**src/rtl/mic_pkg.sv**
```systemverilog
// Shared types and constants for the MEMS microphone clock / PDM capture controller.
package mic_pkg;

    typedef enum logic [1:0] {
        ST_IDLE = 2'd0,
        ST_WAKE = 2'd1,
        ST_RUN  = 2'd2,
        ST_STOP = 2'd3
    } mic_state_t;

    localparam logic [1:0] ADDR_CTRL   = 2'd0;
    localparam logic [1:0] ADDR_DIV    = 2'd1;
    localparam logic [1:0] ADDR_WAKE   = 2'd2;
    localparam logic [1:0] ADDR_STATUS = 2'd3;

    localparam int          DIV_RST  = 3;
    localparam logic [15:0] WAKE_RST = 16'h0400;

endpackage

```
**src/rtl/mic_clk_div.sv**
```systemverilog
// Half-period divider for micclk; toggles only on terminal count, so no runt pulses.
module mic_clk_div
    import mic_pkg::*;
#(
    parameter int CNT_W = 8
) (
    input  logic             clk,
    input  logic             rst,
    input  logic             run,
    input  logic [CNT_W-1:0] limit_act,
    output logic             micclk,
    output logic             tgl,
    output logic             rise,
    output logic             fall
);

    logic [CNT_W-1:0] cnt;

    assign tgl  = run && (cnt == limit_act);
    assign rise = tgl && !micclk;
    assign fall = tgl && micclk;

    always_ff @(posedge clk) begin
        if (rst || !run) begin
            cnt    <= '0;
            micclk <= 1'b0;
        end else if (tgl) begin
            cnt    <= '0;
            micclk <= ~micclk;
        end else begin
            cnt <= cnt + 1'b1;
        end
    end

endmodule

```
**src/rtl/mic_clk_ctrl.sv**
```systemverilog
// Microphone clock controller: register file, wake/run/stop sequencing and stereo PDM capture.
//   state | meaning
//   IDLE  | divider held, micclk low
//   WAKE  | micclk running, counting rising edges until the mics settle
//   RUN   | micclk running, PDM capture enabled
//   STOP  | finishing the current high phase before going idle
module mic_clk_ctrl
    import mic_pkg::*;
#(
    parameter int CNT_W  = 8,
    parameter int WAKE_W = 16
) (
    input  logic        clk,
    input  logic        rst,
    input  logic        cfg_we,
    input  logic [1:0]  cfg_addr,
    input  logic [15:0] cfg_wdata,
    output logic [15:0] cfg_rdata,
    input  logic        pdm_in,
    output logic        micclk,
    output logic        bit_l,
    output logic        bit_r,
    output logic        valid_l,
    output logic        valid_r,
    output logic        running
);

    mic_state_t        state, state_nxt;
    logic              ctrl_en;
    logic [CNT_W-1:0]  div_shadow, limit_act;
    logic [WAKE_W-1:0] wake_reg, wake_cnt;
    logic [WAKE_W:0]   wake_nxt;
    logic              tgl, rise, fall;
    logic              wake_clr, wake_inc;

    always_ff @(posedge clk) begin
        if (rst) begin
            ctrl_en    <= 1'b0;
            div_shadow <= CNT_W'(DIV_RST);
            wake_reg   <= WAKE_W'(WAKE_RST);
        end else if (cfg_we) begin
            case (cfg_addr)
                ADDR_CTRL: ctrl_en    <= cfg_wdata[0];
                ADDR_DIV:  div_shadow <= cfg_wdata[CNT_W-1:0];
                ADDR_WAKE: wake_reg   <= cfg_wdata[WAKE_W-1:0];
                default:   ;
            endcase
        end
    end

    always_comb begin
        cfg_rdata = '0;
        case (cfg_addr)
            ADDR_CTRL: cfg_rdata[0]          = ctrl_en;
            ADDR_DIV:  cfg_rdata[CNT_W-1:0]  = div_shadow;
            ADDR_WAKE: cfg_rdata[WAKE_W-1:0] = wake_reg;
            default:   cfg_rdata[2:0]        = {state == ST_STOP, state == ST_WAKE, state == ST_RUN};
        endcase
    end

    // A new divide ratio only lands on a toggle edge, so the current half-period completes untouched.
    always_ff @(posedge clk) begin
        if (rst) begin
            limit_act <= CNT_W'(DIV_RST);
        end else if (state == ST_IDLE || tgl) begin
            limit_act <= div_shadow;
        end
    end

    mic_clk_div #(.CNT_W(CNT_W)) u_div (
        .clk       (clk),
        .rst       (rst),
        .run       (state != ST_IDLE),
        .limit_act (limit_act),
        .micclk    (micclk),
        .tgl       (tgl),
        .rise      (rise),
        .fall      (fall)
    );

    assign wake_nxt = {1'b0, wake_cnt} + 1'b1;

    always_ff @(posedge clk) begin
        if (rst) begin
            state <= ST_IDLE;
        end else begin
            state <= state_nxt;
        end
    end

    always_comb begin
        state_nxt = state;
        wake_clr  = 1'b0;
        wake_inc  = 1'b0;
        case (state)
            ST_IDLE: begin
                if (ctrl_en) begin
                    wake_clr  = 1'b1;
                    state_nxt = (wake_reg == '0) ? ST_RUN : ST_WAKE;
                end
            end
            ST_WAKE, ST_RUN: begin
                if (!ctrl_en) begin
                    state_nxt = (!micclk && !tgl) ? ST_IDLE : ST_STOP;
                end else if (state == ST_WAKE && rise) begin
                    wake_inc = 1'b1;
                    if (wake_nxt >= {1'b0, wake_reg}) state_nxt = ST_RUN;
                end
            end
            default: begin
                if (ctrl_en) begin
                    wake_clr  = 1'b1;
                    state_nxt = ST_WAKE;
                end else if (fall) begin
                    state_nxt = ST_IDLE;
                end
            end
        endcase
    end

    always_ff @(posedge clk) begin
        if (rst || wake_clr) begin
            wake_cnt <= '0;
        end else if (wake_inc) begin
            wake_cnt <= wake_nxt[WAKE_W-1:0];
        end
    end

    // Gating on ctrl_en keeps a disable write from letting one more strobe slip out.
    always_ff @(posedge clk) begin
        if (rst) begin
            bit_l   <= 1'b0;
            bit_r   <= 1'b0;
            valid_l <= 1'b0;
            valid_r <= 1'b0;
        end else begin
            valid_l <= 1'b0;
            valid_r <= 1'b0;
            if (state == ST_RUN && ctrl_en) begin
                if (fall) begin
                    bit_l   <= pdm_in;
                    valid_l <= 1'b1;
                end
                if (rise) begin
                    bit_r   <= pdm_in;
                    valid_r <= 1'b1;
                end
            end
        end
    end

    assign running = (state == ST_RUN);

endmodule

```
**config.mk**
```make
export PLATFORM = ihp-sg13g2
export DESIGN_NAME = mic_clk_ctrl
export DESIGN_NICKNAME = d
export VERILOG_FILES = /design/src/rtl/mic_pkg.sv /design/src/rtl/mic_clk_div.sv /design/src/rtl/mic_clk_ctrl.sv
export SDC_FILE = /design/constraint.sdc
export NUM_CORES = 1
export LEC_CHECK = 0
export BUFFER_PORTS_ARGS = -buffer_cell sg13g2_buf_2
export CORE_ASPECT_RATIO = 1.75
export CORE_UTILIZATION = 64
export CTS_CLUSTER_DIAMETER = 200
export DETAILED_ROUTE_END_ITERATION = 8
export GPL_TIMING_DRIVEN = 0
export MAX_ROUTING_LAYER = Metal4
export PLACE_DENSITY = 0.88
export SYNTH_ARGS = -nofsm -noshare
export SYNTH_HDL_FRONTEND = slang
export SYNTH_SLANG_ARGS = --single-unit
```
**constraint.sdc**
```tcl
create_clock -name clk -period 5 [get_ports clk]
set_clock_uncertainty 0.15 [all_clocks]
set_input_delay 0.25 -clock clk [delete_from_list [all_inputs] [get_ports clk]]
set_output_delay 0.25 -clock clk [all_outputs]
set_load 0.01 [all_outputs]
```
---- Word-level counts from Yosys, hierarchy flattened ----
Cells that the tools add are included.
word-level totals
  memories kept ........................... 0
  output and inout bits ................... 22
  register bits after elaboration ......... 64
  logic and storage cells ................. 72
  memory bits (read-only) ................. 0
  bits of input ports ..................... 22
  bits in latches ......................... 0
  bits in writable memories ............... 0
cells by class
  equal/unequal tests ..................... 9
  reductions and logical operators ........ 26
  div/mod/pow operators ................... 0
  $mul .................................... 0
  multiplexer cells ....................... 20
  $lt $le $gt $ge ......................... 1
  shift-type cells ........................ 0
  $add $sub $neg .......................... 2
  bitwise logic cells ..................... 2
operators with widths
  cell                                                 number
  adder 16 x 1 -> 17 bit, second input constant        1
  >= comparator 17 x 16 -> 1 bit                       1
  logical NOT 16 bit                                   1
  two-way mux 2 bit                                    8
  case mux 5 bit (2 select lines)                      1
  AND reduction 2 bit                                  5
  adder 8 x 1 -> 8 bit, second input constant          1
  equality test 8 bit                                  1
  two-way mux 8 bit                                    1
  two-way mux 1 bit                                    7
  equality test 2 bit, second input constant           3
  logical AND 1 bit                                    6
  inequality test 3 bit, second input constant         2
  case mux 2 bit (3 select lines)                      1
  OR reduction 2 bit                                   3
  equality test 2 x 1 -> 1 bit, second input constant  2
  logical NOT 2 bit                                    2
  case mux 2 bit (2 select lines)                      1
  AND reduction 4 bit                                  1
  logical NOT 1 bit                                    3
  logical OR 1 bit                                     3
  case mux 1 bit (3 select lines)                      1
  nonzero test 3 bit                                   1
  inequality test 2 bit, second input constant         1
  other kinds (2)                                      3

---- Longest topological paths before layout ----
Gate-level depths: netlist of run 1.
  depth after elaboration ................. 7
  depth in mapped cells ................... 13
  mapped depth without buffers ............ 9

---- By module ----
Synthesis of run 1 repeated with hierarchy kept, for this count alone.
unflattened totals
  cell total of the unflattened synthesis .. 503
  area total of the unflattened synthesis .. 7420.5 µm²
modules (own cells, without submodules)
  module        instances  seq. area each (µm²)  cells an instance  area each (µm²)
  mic_clk_ctrl  1          2694.4                451                6502.4
  mic_clk_div   1          440.9                 52                 918.1

---- Worst setup path after synthesis of run 1 ----
OpenSTA, ideal clock, no wires.
  path type ............................... register to register
  start ................................... reg wake_cnt[2]
  end ..................................... reg state[0]
  path buffers ............................ 4
  arrival ................................. 1.564 ns
  setup time .............................. 0.122 ns
  path slack .............................. 3.164 ns
  stages on the path, launching flop included .. 14
  period minus slack after synthesis ...... 1.836 ns
  required time ........................... 4.728 ns
  cells stage by stage .................... dfrbpq_1 -> buf_16 -> and4_1 -> buf_8 -> and2_2 -> buf_8 -> and2_2 -> buf_8 -> and2_2 -> a21oi_1 -> a21oi_1 -> o21ai_1 -> a221oi_1 -> mux2_1
on the way
  longest elaborated chain between the ends .. 4
RTL lines
  what                                    RTL line             text
  from (decl)                             mic_clk_ctrl.sv:31   logic [WAKE_W-1:0] wake_reg, wake_cnt;
  from (signal assigned)                  mic_clk_ctrl.sv:125  wake_cnt <= wake_nxt[WAKE_W-1:0];
  adder 16 x 1 -> 17 bit                  mic_clk_ctrl.sv:81   assign wake_nxt = {1'b0, wake_cnt} + 1'b1;
  >= comparator 17 x 16 -> 1 bit          mic_clk_ctrl.sv:107  if (wake_nxt >= {1'b0, wake_reg}) state_nxt = ST_RUN;
  inequality test 3 bit (no source line)  --
  AND reduction 4 bit (no source line)    --
  to (signal assigned)                    mic_clk_ctrl.sv:87   state <= state_nxt;
  to (decl)                               mic_clk_ctrl.sv:28   mic_state_t state, state_nxt;
Every way passes these cells.
A chain may end at the register's enable or synchronous reset.

---- Worst setup path in the final report of run 1 ----
Same ends and word-level chain as after synthesis.

==> flow_summary.ini, run 1 <==
[run_status]
status = finished with violations
violations = fanout limit

[global_routing]
antenna_found_initial = 0
track_usage_pct = 15.2
overflow = 0
grt_max_degree = 17
grt_pass1_wl_um = 24100
grt_pass1_vias = 3664

[clock_network]
cts_inserted_buffers = 17
cts.sinks = 64
cts_tree = built
clockBufferDepth = 2
clk_pin_slew_ns = 0.03
cts_resized = 0
root_buffer = buf_4
htreeDepth = 4
clk_latency_ns = 0.34

[timing]
drv_fanout = 1
timing.final.max_slew_violations = 0
finalCritPeriodShare_pct = 45.5
fmax_mhz = 439
slew_headroom_pct = 88.4
worst_pin_slew_ns = 0.291
rsz0062_at_grt = no
hold_viol = 0
fin_setup_tns_ns = 0
timing.hold.ws_ns = 0.0210
period_minus_slack_ns = 2.28
fin_ws_ns = 2.72
finalSetupViolations = 0

[critical_path]
worstPathMaxFanout = 8
path_depth = 11
cp_top_family = simple AND/OR/NAND/NOR gates
crit_end = state[0]$_SDFFE_PP0P_
startpoint_type = flop
path_class = flop to flop
required_ns = 5.07
worstReg2RegEnd = state[0]$_SDFFE_PP0P_
r2r_start = wake_cnt[2]$_SDFFE_PP0P_
worstPathArrival_ns = 2.35
worstPathCellList = buf_16 > buf_1 > nand4_1 > nor2_2 > xnor2_1 > o21ai_1 > a221oi_1 > nor3_1 > or3_1 > a221oi_1 > mux2_1
end_kind = flop
cp_slowest_stage_delay_ns = 0.30
worstSetupStartpoint = wake_cnt[2]$_SDFFE_PP0P_
r2r_slack_ns = 2.72
slowest_stage = nand4_1
cp_num_buf_inv = 2
rr_worst_depth = 11
cp_common_cell = a221oi_1

[power_and_ir_drop]
leakage_nw = 187
totalPowerFinal_mw = 1.30
power_density_mw_per_mm2 = 148
ir_drop_uv = 2570

[layout]
final_cell_area_mm2 = 0.00878
layout-drive-gt1-share_pct = 13.0
final_cell_mix = nand2_1, dfrbpq_1, tiehi
n_antenna_cell = 0
final_util_pct = 81.0
nFillCells = 445
finish.net_count = 653
area_growth_syn_to_layout_pct = 22.3
instances_no_fill = 629
layout_commonest_cell = nand2_1

[logic_synthesis]
yosysUniqueCellTypes = 36
ys_seq_area_share_pct = 43.7
ys_ff_latch = 64
synth.avg_cell_area_um2 = 15.1
yosysWarningCount = 1
syn-cell-area_mm2 = 0.00718
netlist_instances = 476

[detailed_routing]
dr.pass1.iters = 4
drc = 0
viasPerCell = 6.14
postRouteWirelength_um = 15200
route.vias.total = 3864
drt_iter0_drc = 302
avgRoutedWirePerCell_um = 24.1
antenna_left = 0

[placed_design]
dp_slack_ns = 2.76
port-buffer-count = 41
gp_congestion = 0.569
place_inst = 596
dp_hpwl_um = 11800
placed_area_mm2 = 0.00813

[floorplan]
rows = 36
fp.dieH_um = 175
tap_cells = 0
io_pins = 44
die-area_mm2 = 0.0202
start_util_pct = 66.2
fp.dieW_um = 115
core_mm2 = 0.0108

[job]
maxCapViolCount = 0

[min_path]
hp-class = primary input to flop
==> report_power, final <==
part           total, mW  internal, mW  switching, mW
clock              0.384         0.241          0.143
sequential         0.729         0.715         0.0138
combinational      0.183        0.0758          0.107
total               1.30          1.03          0.264
==> how the worst min path moves through the flow <==
stage	start	endpoint	slack [ns]	cells after the start
after floorplan	limit_act[2]$_SDFFE_PP0P_	limit_act[2]$_SDFFE_PP0P_	0.13	2
after global placement	limit_act[2]$_SDFFE_PP0P_	limit_act[2]$_SDFFE_PP0P_	0.15	2
after detailed placement	bit_r$_SDFFE_PP0P_	bit_r$_SDFFE_PP0P_	0.16	2
after CTS	cfg_wdata[10]	wake_reg[10]$_SDFFE_PP1P_	0.009	3
after global routing	cfg_wdata[10]	wake_reg[10]$_SDFFE_PP1P_	0.004	3
final	cfg_wdata[10]	wake_reg[10]$_SDFFE_PP1P_	0.02	3
==> tightest hold or removal path: cells and delay by family <==
family | cells | cell delay [ns]
muxes | 1 | 0.09
and+or+nand+nor | 1 | 0.06
buffers and inverters | 1 | 0.05
==> per-layer routing <==
| layer | vias up | wire [µm] | track usage, % |
|---|---|---|---|
| Metal1 | 1885 | - | - |
| Metal2 | 1717 | 8670 | 32.5 |
| Metal3 | 262 | 4650 | 12.4 |
| Metal4 | 0 | 1830 | 1.42 |
| Metal5 | - | 0 | - |
==> synthesized netlist by cell type, drive strengths merged <==
library cell | instances | area share [%]
or2 | 9 | 1.1
mux4 | 1 | 0.53
and2 | 15 | 2.0
nor2 | 44 | 4.5
tiehi | 1 | 0.10
nor4 | 5 | 1.1
a221oi | 7 | 1.4
mux2 | 11 | 2.8
xnor2 | 22 | 4.4
and4 | 3 | 0.63
nor3 | 8 | 1.0
nor2b | 6 | 0.76
xor2 | 17 | 3.4
a21oi | 43 | 5.4
a22oi | 12 | 1.8
nand2b | 11 | 1.4
buf | 39 | 6.1
o21ai | 24 | 3.0
a21o | 6 | 1.1
nand3 | 21 | 2.7
nand4 | 7 | 1.1
dfrbpq | 64 | 44
or4 | 1 | 0.20
or3 | 1 | 0.18
nand2 | 69 | 7.0
inv | 25 | 1.9
nand3b | 1 | 0.18
and3 | 3 | 0.53
==> cells by family after synthesis <==
kind of cell / after synthesis / share of synthesized area (%)
other: 1 / 0.101
buffers and inverters: 64 / 8.03
AOI/OAI and AO/OA: 92 / 12.8
and+or+nand+nor: 204 / 24.3
DFF: 64 / 43.7
xor gates and xnor gates: 39 / 7.88
muxes: 12 / 3.31
==> repair_timing <==
| item | 4_1_cts | 5_1_grt |
|---|---|---|
| setup buffers | 0 | 0 |
| hold endpoints to repair | 22 | 0 |
| hold buffers | 16 | 0 |
==> cell type report <==
type | count | area (µm²) | area share, %
Buffer | 39 | 441 | 5.02
Clock buffer | 17 | 392 | 4.46
Inverter | 25 | 136 | 1.55
Multi-Input combinational cell | 347 | 3460 | 39.4
Sequential cell | 64 | 3140 | 35.7
Tie cell | 64 | 464 | 5.29
Timing Repair Buffer | 73 | 749 | 8.53
Power figures use the tool's default switching activity.
==> inputs of run 2 (changes only) <==
CORE_UTILIZATION = 60   (was 64)
PLACE_DENSITY = 0.83   (was 0.88)
clock period = 2.2 ns   (was 5 ns; I/O delays follow)
==> flow_summary.ini, run 2 (same netlist as run 1, synthesis figures left out) <==
[run_status]
status = finished with violations
violations = fanout limit

[timing]
fmax_mhz = 474
drv_fanout = 1
fin_setup_tns_ns = 0
worst_pin_slew_ns = 0.259
finalSetupViolations = 0
rsz0062_at_grt = yes
hold_viol = 0
slew_headroom_pct = 89.7
timing.final.max_slew_violations = 0
period_minus_slack_ns = 2.11
finalCritPeriodShare_pct = 95.8

[floorplan]
tap_cells = 0
core_mm2 = 0.0115
io_pins = 44
die-area_mm2 = 0.0212
start_util_pct = 62.6
fp.dieH_um = 180
rows = 37
fp.dieW_um = 118

[layout]
nFillCells = 457
n_antenna_cell = 0
multiInputGateArea_mm2 = 0.00347
layout_commonest_cell = nand2_1
final_util_pct = 80.6
final_cell_mix = nand2_1, dfrbpq_1, tiehi
layout-drive-gt1-share_pct = 13.5
final_cell_area_mm2 = 0.00925
finish.net_count = 662
seq_area_mm2 = 0.00314
area_growth_syn_to_layout_pct = 28.8

[detailed_routing]
drc = 0
avgRoutedWirePerCell_um = 24.4
drt_iter0_drc = 331
postRouteWirelength_um = 15600
route.vias.total = 3978
antenna_left = 0
viasPerCell = 6.24
dr.pass1.iters = 4

[critical_path]
worstReg2RegEnd = state[0]$_SDFFE_PP0P_
worstPathArrival_ns = 2.14
r2r_start = wake_cnt[2]$_SDFFE_PP0P_
end_kind = flop
startpoint_type = flop
path_class = flop to flop
worstPathMaxFanout = 8
r2r_slack_ns = 0.09
rr_worst_depth = 14
required_ns = 2.23

[clock_network]
clockBufferDepth = 2
cts_inserted_buffers = 17
cts_tree = built
clk_latency_ns = 0.30
clk_pin_slew_ns = 0.03
htreeDepth = 4
cts.sinks = 64
root_buffer = buf_8

[power_and_ir_drop]
ir_drop_uv = 5230
p_sw_share_pct = 18.9
p_sw_uw = 674
p_int_mw = 2.89
power_density_mw_per_mm2 = 385
combPwrFrac_pct = 11.6
pwr-share-seq_pct = 46.5
leakage_nw = 211
p_clk_share_pct = 41.9

[min_path]
holdCritStartpoint = cfg_addr[0]
hp-class = primary input to flop
hold_end = ctrl_en$_SDFFE_PP0P_
hold_path_depth = 4

[global_routing]
antenna_found_initial = 0
grt_max_degree = 17
track_usage_pct = 14.9
grt_pass1_wl_um = 24200
grt_pass1_vias = 3551
overflow = 0

[placed_design]
placed_area_mm2 = 0.00813
dp_hpwl_um = 11700
gp_congestion = 0.619
port-buffer-count = 41

[job]
maxCapViolCount = 0
## run 2: final cells by class
cell class,count,share of cell area [%]
repair buffers,82,9.26
tie cells,64,5.02
inverters,25,1.47
flip-flops and latches,64,33.9
plain buffers,39,4.77
multi-input cells,347,37.5
clock buffers,17,8.10
## run 2: power by group through the flow
stage          registers, mW  logic (mW)  clock network, mW
6_report                1.66       0.412               1.49
5_1_grt                 1.66       0.453               1.56
4_1_cts                 1.66       0.402               1.51
3_5_place_dp            1.67       0.379                  0
3_3_place_gp            1.67       0.350                  0
2_1_floorplan           1.66       0.265                  0
## run 2: critical path, stage by stage, from the launching register on
cell	delay (ns)
dfrbpq_1	0.21
buf_16	0.09
buf_2	0.11
and4_1	0.19
buf_8	0.09
and2_2	0.10
buf_8	0.08
and2_2	0.11
buf_8	0.08
and2_2	0.12
a21oi_1	0.08
a21oi_2	0.07
o21ai_1	0.08
a221oi_1	0.21
mux2_1	0.21
## run 2: what timing repair did
item / in CTS / in global routing
resized for setup: 0 / 3
cloned: 0 / 0
setup buffers: 0 / 5
setup endpoints to repair: 1 / 13
hold buffers: 20 / 0
endpoints found under the hold margin: 28 / 0
pin swaps: 1 / 4
## run 2: how the worst max path moves through the flow
stage          slack [ns]  cells after the start                     start                       to
6_report             0.09                     14  wake_cnt[2]$_SDFFE_PP0P_    state[0]$_SDFFE_PP0P_
5_1_grt             -0.04                     13     state[1]$_SDFFE_PP0P_  u_div.cnt[5]$_SDFF_PP0_
4_1_cts             0.005                     11  wake_cnt[2]$_SDFFE_PP0P_    state[0]$_SDFFE_PP0P_
3_5_place_dp         0.02                     11  wake_cnt[2]$_SDFFE_PP0P_    state[0]$_SDFFE_PP0P_
3_3_place_gp         0.22                     10  wake_cnt[2]$_SDFFE_PP0P_    state[0]$_SDFFE_PP0P_
2_1_floorplan        0.36                     13  wake_cnt[2]$_SDFFE_PP0P_    state[0]$_SDFFE_PP0P_
## run 2: per-layer routing
layer	share of wire, %	global-route usage (%)	up-vias	wire, µm
Metal4	11	0.732	0	1720
Metal5	0	-	-	0
Metal1	-	-	1905	-
Metal2	59	34.5	1787	9150
Metal3	30	11.0	286	4710
## run 2: through the flow
step           std cells  hold slack (ns)  worst slack, ns  power (mW)
2_1_floorplan        539           0.0658            0.364        1.93
3_3_place_gp         580            0.132            0.223        2.02
3_5_place_dp         596            0.138           0.0150        2.05
4_1_cts              633           0.0279          0.00527        3.57
5_1_grt              638           0.0390          -0.0357        3.68
6_report             638           0.0434           0.0916        3.56
==> inputs of run 3 (changes only) <==
CORE_MARGIN = 22   (was not set)
==> flow_summary.ini, run 3 (same netlist as run 1, synthesis figures left out) <==
[critical_path]
end_kind = flop
rr_worst_depth = 11
worstPathArrival_ns = 2.14
worstReg2RegEnd = bit_l$_SDFFE_PP0P_
path_class = flop to flop
required_ns = 2.22
startpoint_type = flop
r2r_slack_ns = 0.08
worstPathMaxFanout = 8
r2r_start = state[1]$_SDFFE_PP0P_

[layout]
area_growth_syn_to_layout_pct = 28.1
layout_commonest_cell = nand2_1
instances_no_fill = 634
final_cell_area_mm2 = 0.00920
n_antenna_cell = 0
finish.net_count = 658
nFillCells = 510
seq_area_mm2 = 0.00314
layout-drive-gt1-share_pct = 13.7
final_cell_mix = nand2_1, tiehi, dfrbpq_1
multiInputGateArea_mm2 = 0.00346

[clock_network]
clk_latency_ns = 0.30
clockBufferDepth = 2
cts_tree = built
htreeDepth = 4
cts_inserted_buffers = 17
root_buffer = buf_8
clk_pin_slew_ns = 0.03
cts.sinks = 64

[floorplan]
core_mm2 = 0.0119
tap_cells = 0
die-area_mm2 = 0.0239
io_pins = 44
rows = 38
fp.dieH_um = 189
fp.dieW_um = 127
start_util_pct = 60.6

[global_routing]
overflow = 0
antenna_found_initial = 0
grt_max_degree = 17
track_usage_pct = 13.2
grt_pass1_vias = 3607
grt_pass1_wl_um = 24700

[placed_design]
dp_hpwl_um = 12100
port-buffer-count = 41
placed_area_mm2 = 0.00813
place_inst = 596
gp_congestion = 0.606

[min_path]
holdCritStartpoint = cfg_addr[0]
hp-class = primary input to flop
hold_end = ctrl_en$_SDFFE_PP0P_
hold_path_depth = 4

[detailed_routing]
metal4_wirelength_um = 1990
route.vias.total = 3843
wl_metal3_um = 4800
postRouteWirelength_um = 15900
drt_iter0_drc = 397
viasPerCell = 6.06
dr.pass1.iters = 5
antenna_left = 0
drc = 0
wl_metal2_um = 9160
avgRoutedWirePerCell_um = 25.2

[power_and_ir_drop]
totalPowerFinal_mw = 3.58
leakage_nw = 232
power_density_mw_per_mm2 = 389
ir_drop_uv = 8340

[timing]
fin_setup_tns_ns = 0
finalCritPeriodShare_pct = 96.2
worst_pin_slew_ns = 0.282
finalSetupViolations = 0
timing.hold.ws_ns = 0.0419
timing.final.max_slew_violations = 0
period_minus_slack_ns = 2.12
drv_fanout = 1
fmax_mhz = 473
slew_headroom_pct = 88.7
hold_viol = 0

[run_status]
status = finished with violations
violations = fanout limit

[job]
maxCapViolCount = 0
==> run 3: cell count changes in the layout (fill, tap and decap cells not counted) <==
cell / before / now
a21oi_1: 42 / 43
a21oi_2: 1 / 0
buf_1: 41 / 38
buf_2: 52 / 53
dfrbpq_1: 64 / 63
dfrbpq_2: 0 / 1
dlygate4sd3_1: 20 / 18
==> run 3: worst max path at each step <==
stage / startpoint / end / slack [ns] / cells past startpoint
finish: state[1]$_SDFFE_PP0P_ / bit_l$_SDFFE_PP0P_ / 0.08 / 11
global route: wake_cnt[2]$_SDFFE_PP0P_ / state[0]$_SDFFE_PP0P_ / -0.01 / 12
CTS: wake_cnt[2]$_SDFFE_PP0P_ / state[0]$_SDFFE_PP0P_ / 0.03 / 14
floorplan: wake_cnt[2]$_SDFFE_PP0P_ / state[0]$_SDFFE_PP0P_ / 0.36 / 13
detailed placement: wake_cnt[2]$_SDFFE_PP0P_ / state[0]$_SDFFE_PP0P_ / -0.003 / 11
global placement: wake_cnt[2]$_SDFFE_PP0P_ / state[0]$_SDFFE_PP0P_ / 0.21 / 10
==> run 3: layout make-up <==
cell class	count	area share (%)
repair buffers	78	8.81
flip-flops and latches	64	34.1
inverters	25	1.48
plain buffers	39	4.79
multi-input cells	347	37.6
clock buffers	17	8.14
tie cells	64	5.05
==> run 3: layer usage <==
| layer | part of all wire [%] | GRT usage [%] | up-vias |
|---|---|---|---|
| Metal5 | 0 | - | - |
| Metal4 | 12 | 2.23 | 0 |
| Metal3 | 30 | 10.2 | 239 |
| Metal2 | 57 | 28.0 | 1700 |
| Metal1 | - | - | 1904 |
==> run 3: what timing repair did <==
action / CTS / global route
hold endpoints to repair: 28 / 0
pin swaps: 1 / 7
hold buffers: 18 / 0
setup endpoints to repair: 1 / 6
setup buffers: 1 / 2
gates resized for setup: 0 / 4
==> run 3: where the power goes <==
| part | internal, mW | switching (mW) | total [mW] |
|---|---|---|---|
| Clock | 1.09 | 0.411 | 1.50 |
| Sequential | 1.63 | 0.0307 | 1.66 |
| Combinational | 0.174 | 0.245 | 0.419 |
| Total | 2.89 | 0.687 | 3.58 |
==> run 3: worst max-delay path: stages (launching register included) <==
cell      delay (ns)
dfrbpq_1        0.17
buf_2           0.11
nor2_1          0.05
buf_2           0.09
buf_1           0.16
nor4_2          0.25
buf_2           0.16
buf_1           0.20
nand3_1         0.25
nor2_1          0.13
mux2_1          0.18
nor2b_1         0.07
==> run 3: metrics by stage <==
stage	utilization [%]	setup slack, ns
final	77.6	0.0836
after global routing	77.6	-0.0142
after CTS	77.4	0.0346
after detailed placement	68.5	-0.00337
after global placement	67.6	0.214
after floorplan	-	0.364
